[src/rtl/replica_sched.sv]
// Shares one weight memory among NUM_REPLICA annealing replicas with round-robin
// read arbitration, and tracks the global minimum-energy result of a run.
module replica_sched #(
  parameter int NUM_REPLICA = 4,
  parameter int NUM_SPIN    = 256,
  parameter int PARALLELISM = 4,
  parameter int ENERGY_BIT  = 32,
  parameter int ITER_BIT    = 16,
  parameter int ADDR_BIT    = $clog2(NUM_SPIN / PARALLELISM),
  parameter int REP_BIT     = $clog2(NUM_REPLICA)
) (
  input  logic                            clk_i,
  input  logic                            rst_i,
  input  logic                            en_i,
  input  logic                            start_i,
  input  logic                            flush_i,
  input  logic [ITER_BIT-1:0]             cfg_iter_num_i,
  input  logic [NUM_REPLICA-1:0]          rep_ren_i,
  input  logic [NUM_REPLICA*ADDR_BIT-1:0] rep_raddr_i,
  output logic [NUM_REPLICA-1:0]          rep_gnt_o,
  output logic [NUM_REPLICA-1:0]          rep_rvalid_o,
  output logic                            mem_ren_o,
  output logic [ADDR_BIT-1:0]             mem_raddr_o,
  input  logic [NUM_REPLICA-1:0]          energy_valid_i,
  input  logic [NUM_REPLICA*ENERGY_BIT-1:0] energy_i,
  input  logic [NUM_REPLICA*NUM_SPIN-1:0] spin_i,
  output logic [NUM_REPLICA-1:0]          energy_ready_o,
  output logic [ENERGY_BIT-1:0]           best_energy_o,
  output logic [NUM_SPIN-1:0]             best_spin_o,
  output logic [REP_BIT-1:0]              best_replica_o,
  output logic                            busy_o,
  output logic                            done_o,
  output logic [1:0]                      state_o
);

  localparam logic [1:0] S_IDLE  = 2'd0;
  localparam logic [1:0] S_RUN   = 2'd1;
  localparam logic [1:0] S_DRAIN = 2'd2;
  localparam logic [1:0] S_DONE  = 2'd3;

  localparam logic [ENERGY_BIT-1:0] ENERGY_MAX = {1'b0, {(ENERGY_BIT-1){1'b1}}};
  localparam logic [ITER_BIT-1:0]   ITER_MAX   = {ITER_BIT{1'b1}};

  logic [1:0]             state_q, state_d;
  logic [REP_BIT-1:0]     ptr_q, ptr_d;
  logic [NUM_REPLICA-1:0] pend_q, pend_d;
  logic [ITER_BIT-1:0]    iter_cnt_q [NUM_REPLICA];
  logic [ITER_BIT-1:0]    iter_cnt_d [NUM_REPLICA];
  logic [ENERGY_BIT-1:0]  best_energy_q, best_energy_d;
  logic [NUM_SPIN-1:0]    best_spin_q, best_spin_d;
  logic [REP_BIT-1:0]     best_replica_q, best_replica_d;

  logic                   flush_act;
  logic                   gnt_found;
  logic [REP_BIT-1:0]     gnt_idx;
  logic [REP_BIT-1:0]     cand;
  logic                   all_done;
  logic                   run_entry;
  logic [NUM_REPLICA-1:0] hs;
  logic                   sel_found;
  logic [REP_BIT-1:0]     sel_idx;
  logic [ENERGY_BIT-1:0]  sel_energy;

  assign flush_act = en_i & flush_i;

  // Round-robin search starting at ptr_q; a flushing cycle issues no new read.
  always_comb begin
    gnt_found = 1'b0;
    gnt_idx   = '0;
    cand      = '0;
    if (en_i && !flush_i && state_q == S_RUN) begin
      for (int i = 0; i < NUM_REPLICA; i++) begin
        cand = REP_BIT'((int'(ptr_q) + i) % NUM_REPLICA);
        if (!gnt_found && rep_ren_i[cand]) begin
          gnt_found = 1'b1;
          gnt_idx   = cand;
        end
      end
    end
  end

  always_comb begin
    rep_gnt_o   = '0;
    mem_raddr_o = '0;
    ptr_d       = ptr_q;
    if (gnt_found) begin
      rep_gnt_o[gnt_idx] = 1'b1;
      mem_raddr_o        = rep_raddr_i[int'(gnt_idx)*ADDR_BIT +: ADDR_BIT];
      ptr_d              = (gnt_idx == REP_BIT'(NUM_REPLICA - 1)) ? '0
                                                                  : gnt_idx + REP_BIT'(1);
    end
  end

  assign mem_ren_o = |rep_gnt_o;

  // Memory data arrives one cycle after the grant; a flush in that cycle hides it.
  assign pend_d       = rep_gnt_o;
  assign rep_rvalid_o = pend_q & ~{NUM_REPLICA{flush_act}};

  // Result handshake: a result from replica k is taken in a cycle where
  // energy_valid_i[k] and energy_ready_o[k] are both high; valid may wait on ready.
  always_comb begin
    all_done = 1'b1;
    for (int k = 0; k < NUM_REPLICA; k++) begin
      energy_ready_o[k] = en_i && (state_q == S_RUN) && (iter_cnt_q[k] < cfg_iter_num_i);
      if (iter_cnt_q[k] < cfg_iter_num_i) all_done = 1'b0;
    end
  end

  assign hs = energy_valid_i & energy_ready_o;

  // Signed minimum over this cycle's handshakes; strict compare keeps lowest index on ties.
  always_comb begin
    sel_found  = 1'b0;
    sel_idx    = '0;
    sel_energy = '0;
    for (int k = 0; k < NUM_REPLICA; k++) begin
      if (hs[k] && (!sel_found ||
          $signed(energy_i[k*ENERGY_BIT +: ENERGY_BIT]) < $signed(sel_energy))) begin
        sel_found  = 1'b1;
        sel_idx    = REP_BIT'(k);
        sel_energy = energy_i[k*ENERGY_BIT +: ENERGY_BIT];
      end
    end
  end

  always_comb begin
    state_d   = state_q;
    run_entry = 1'b0;
    if (en_i) begin
      if (flush_i) begin
        state_d = S_IDLE;
      end else begin
        case (state_q)
          S_IDLE, S_DONE: begin
            if (start_i) begin
              state_d   = S_RUN;
              run_entry = 1'b1;
            end
          end
          S_RUN:   if (all_done) state_d = S_DRAIN;
          S_DRAIN: if (pend_q == '0) state_d = S_DONE;
          default: state_d = S_IDLE;
        endcase
      end
    end
  end

  always_comb begin
    best_energy_d  = best_energy_q;
    best_spin_d    = best_spin_q;
    best_replica_d = best_replica_q;
    for (int k = 0; k < NUM_REPLICA; k++) begin
      iter_cnt_d[k] = iter_cnt_q[k];
      if (run_entry) begin
        iter_cnt_d[k] = '0;
      end else if (hs[k] && iter_cnt_q[k] != ITER_MAX) begin
        iter_cnt_d[k] = iter_cnt_q[k] + ITER_BIT'(1);
      end
    end
    if (run_entry) begin
      best_energy_d  = ENERGY_MAX;
      best_spin_d    = '0;
      best_replica_d = '0;
    end else if (sel_found && $signed(sel_energy) < $signed(best_energy_q)) begin
      best_energy_d  = sel_energy;
      best_spin_d    = spin_i[int'(sel_idx)*NUM_SPIN +: NUM_SPIN];
      best_replica_d = sel_idx;
    end
  end

  always_ff @(posedge clk_i or posedge rst_i) begin
    if (rst_i) begin
      state_q        <= S_IDLE;
      ptr_q          <= '0;
      pend_q         <= '0;
      best_energy_q  <= ENERGY_MAX;
      best_spin_q    <= '0;
      best_replica_q <= '0;
      for (int k = 0; k < NUM_REPLICA; k++) iter_cnt_q[k] <= '0;
    end else begin
      state_q        <= state_d;
      ptr_q          <= ptr_d;
      pend_q         <= pend_d;
      best_energy_q  <= best_energy_d;
      best_spin_q    <= best_spin_d;
      best_replica_q <= best_replica_d;
      for (int k = 0; k < NUM_REPLICA; k++) iter_cnt_q[k] <= iter_cnt_d[k];
    end
  end

  assign best_energy_o  = best_energy_q;
  assign best_spin_o    = best_spin_q;
  assign best_replica_o = best_replica_q;
  assign busy_o         = (state_q == S_RUN) || (state_q == S_DRAIN);
  assign done_o         = (state_q == S_DONE);
  assign state_o        = state_q;

endmodule

[config.mk]
export PLATFORM = asap7
export DESIGN_NAME = replica_sched
export DESIGN_NICKNAME = d
export VERILOG_FILES = /design/src/rtl/replica_sched.sv
export SDC_FILE = /design/constraint.sdc
export NUM_CORES = 2
export LEC_CHECK = 0
export BUFFER_PORTS_ARGS = -buffer_cell BUFx2_ASAP7_75t_R
export CAP_MARGIN = 20
export CORE_AREA = 1 1 51 51.2
export CORNER = BC
export CTS_CLUSTER_DIAMETER = 10
export DETAILED_ROUTE_END_ITERATION = 16
export DIE_AREA = 0 0 52 52.2
export SKIP_CTS_REPAIR_TIMING = 1
export SLEW_MARGIN = 20
export SYNTH_ARGS = -nofsm -noshare
export SYNTH_HDL_FRONTEND = slang
export SYNTH_SLANG_ARGS = --single-unit
[constraint.sdc]
# times in ps, capacitances in fF
create_clock -name clk_i -period 1820 [get_ports clk_i]
set_input_delay 364 -clock clk_i [delete_from_list [all_inputs] [get_ports clk_i]]
set_output_delay 364 -clock clk_i [all_outputs]
set_load 0.5 [all_outputs]
==> reports/metrics.cfg <==
[pwr]
p_per_area_nw_per_um2 = 3870
finalPower_mw = 2.65
p_seq_frac = 0.218
vdd.ir_drop.worst_v = 0.00126
netSwitchingPower_mw = 1.17
clkPwrFrac = 0.153
p_sw_frac = 0.441
p_int_mw = 1.48
combPwrFrac = 0.629
power_leakage_nw = 373

[sta]
period_needed_ps = 1574
min_period_over_period = 0.865
max_clock_freq_ghz = 0.635
rsz0062_at_grt = no
slew_headroom = 0.0821
hold_viol_final = 0
finClkSkew_ps = 10.5
worst_pin_slew_ps = 294
finalMaxSlewViolations = 0
tns_ps = 0
setup_violations = 0
timing.hold.ws_ps = 39.6

[drt]
first_pass_iters = 4
drtAntennaViolNets = 0
avgViaCountPerCell = 8.55
wl_per_cell_um = 4.64
via_count = 56300
post-route-drc-count = 0
drt_iter0_drc = 1194
drt_wl_total_um = 30500

[finish]
syn_to_final_growth_pct = 24.6
fin_util = 0.274
drive_gt1_frac = 0.438
nets = 7304
antenna_cells = 0

[place]
place_congestion = 0.730
dp_hpwl_um = 25600
numPortBuffers = 1517

[grt]
grt_first_pass_wirelength_um = 39500
grt_start_max_net_pins = 120
grt_pass1_vias = 48100
grtUsageTotal = 0.128
grt_remaining_overflow = 0

[hold_path]
hp-start = iter_cnt_q[31]
min_delay_path_depth = 1
hold_end = iter_cnt_q[31]
holdCritPathClass = reg2reg

[die]
die_w_um = 52
core_sq_um = 2500
die_area_sq_um = 2710
ios = 1518
num_rows = 185
die_y_um = 52.2
initial_core_util = 0.220

[setup_path]
slowest_delay_ps = 87
r2r_slack_ps = 487
crit_family = compound AO/OA/AOI/OAI gates
cp_max_fo = 119
reg2reg_to = best_spin_o[159]
worst_ep_required_time_ps = 1882
cp.arrival_ps = 1637
path_class = in2reg
cp.buffers_inverters = 5
cp_slowest_cell = NAND2x1
worstSetupEndpointType = flop
start_kind = primary input
r2r.worst_path.cells = 34
r2r_start = iter_cnt_q[60]

[synthesis]
synth.avg_cell_area_sq_um = 0.121
synth_top_cell_area_share = 0.250
synthAdderAreaFrac = 0.0117
synth-xor-area-share = 0.0202
yosys_most_used_dff = DFFASRHQNx1
yosysUniqueCellTypes = 50
synthArstFlopShare = 1.00
yosys-top-cells-area = DFFASRHQNx1 (25%), OA21x2 (11%), AOI211x1 (9.3%)
yosysSeqAreaShare = 0.250
yosysTopAreaCell = DFFASRHQNx1
synth_compound_area_frac = 0.391
postSynthCellCount = 4532
yosys.area_share.simple = 0.228
yosysWarnings = 1
synth_comb_area_leader = compound AO/OA/AOI/OAI gates
synth_seq_cells = 362
syn_area_sq_um = 549

[job]
max_cap_violations = 0

[clocking]
clkTransAtPathRegs_ps = 15
clk_latency_ps = 81
cts_tree = built
clockBufferDepth = 3
cts.sinks = 362
clock-root-buffer = BUFx16f
numCtsBuffers = 30
ctsHtreeMaxLevel = 1

[outcome]
status = complete, no violations

[power groups by stage]
stage          Sequential, mW  Combinational, mW  Clock (mW)
3_3_place_gp            0.582               1.63           0
4_1_cts                 0.575               1.65       0.412
3_5_place_dp            0.582               1.64           0
2_1_floorplan           0.583               1.27           0
5_1_grt                 0.582               1.72       0.418
6_report                0.576               1.67       0.406
[cell usage after synthesis (7+ instances only)]
cell / number
AND2x2: 116
AND3x1: 364
AND4x1: 35
AO211x2: 7
AO21x1: 364
AO221x1: 15
AO22x1: 29
AO31x2: 15
AO32x1: 10
AOI211x1: 293
AOI21x1: 322
BUFx12f: 10
BUFx2: 354
BUFx3: 43
BUFx4f: 7
BUFx6f: 22
DFFASRHQNx1: 362
INVx1: 416
MAJx2: 49
NAND2x1: 343
NAND3x1: 7
NOR2x1: 44
OA211x2: 70
OA21x2: 568
OA22x2: 17
OA31x2: 12
OAI21x1: 38
OAI22x1: 8
OR2x2: 72
OR3x1: 345
OR4x1: 50
OR5x1: 11
XNOR2x2: 49
XOR2x2: 16
[stage by stage]
stage	setup slack (ps)	cells	instance area (sq um)
after floorplan	488	4893	565
after global placement	182	6521	662
after detailed placement	172	6522	662
after CTS	274	6578	682
after global routing	215	6586	684
final	246	6586	684
[area by class of cell]
class	instances	area, sq um
Tap cell	463	13.5
Sequential cell	362	137
Tie cell	362	15.8
Inverter	416	18.2
Clock inverter	20	5.25
Timing Repair Buffer	1610	122
Clock buffer	36	14.2
Fill cell	11400	1810
Multi-Input combinational cell	3317	358
[worst max path at each step]
stage | from | end | slack, ps | cells past startpoint
after floorplan | rst_i | best_energy_o[0] | 488 | 1
after global placement | cfg_iter_num_i[12] | best_spin_o[119] | 182 | 34
after detailed placement | cfg_iter_num_i[12] | best_spin_o[106] | 172 | 34
after CTS | cfg_iter_num_i[12] | best_spin_o[243] | 274 | 34
after global routing | cfg_iter_num_i[12] | best_spin_o[255] | 215 | 34
final | cfg_iter_num_i[12] | best_spin_o[159] | 246 | 35
[registers in the layout (all words and copies together) (netlist names)]
signal and count:
best_spin_o 256, pend_q 4, state_o 2, best_energy_o 32, ptr_q 2, best_replica_o 2, iter_cnt_q 64
[placed cells by master (no fill, tap or decap), types with 71 or more instances in the layout]
cell type	instances
OR3x1	344
AO21x1	363
OR2x2	71
BUFx2	1517
AND3x1	364
AOI21x1	322
DFFASRHQNx1	362
TIEHIx1	362
AOI211x1	293
OA21x2	568
NAND2x1	341
AND2x2	114
INVx1	415
[cells by family after synthesis]
family                   count (synthesis)
flip-flops                             362
other                                    1
XOR/XNOR                                69
adder cells (fa/ha/maj)                 49
AO/OA/AOI/OAI                         1798
buffers and inverters                  852
AND/OR/NAND/NOR                       1401
[routing by layer]
layer	track usage	up-vias	wire, um
M6	0.00294	46	88
M5	0.0872	60	3630
M2	0.233	30400	8680
M4	0.0848	1245	5170
M3	0.225	5662	12600
M1	-	18900	-
M7	0.0124	-	350
No activity file was read; power rests on OpenSTA's default activity.
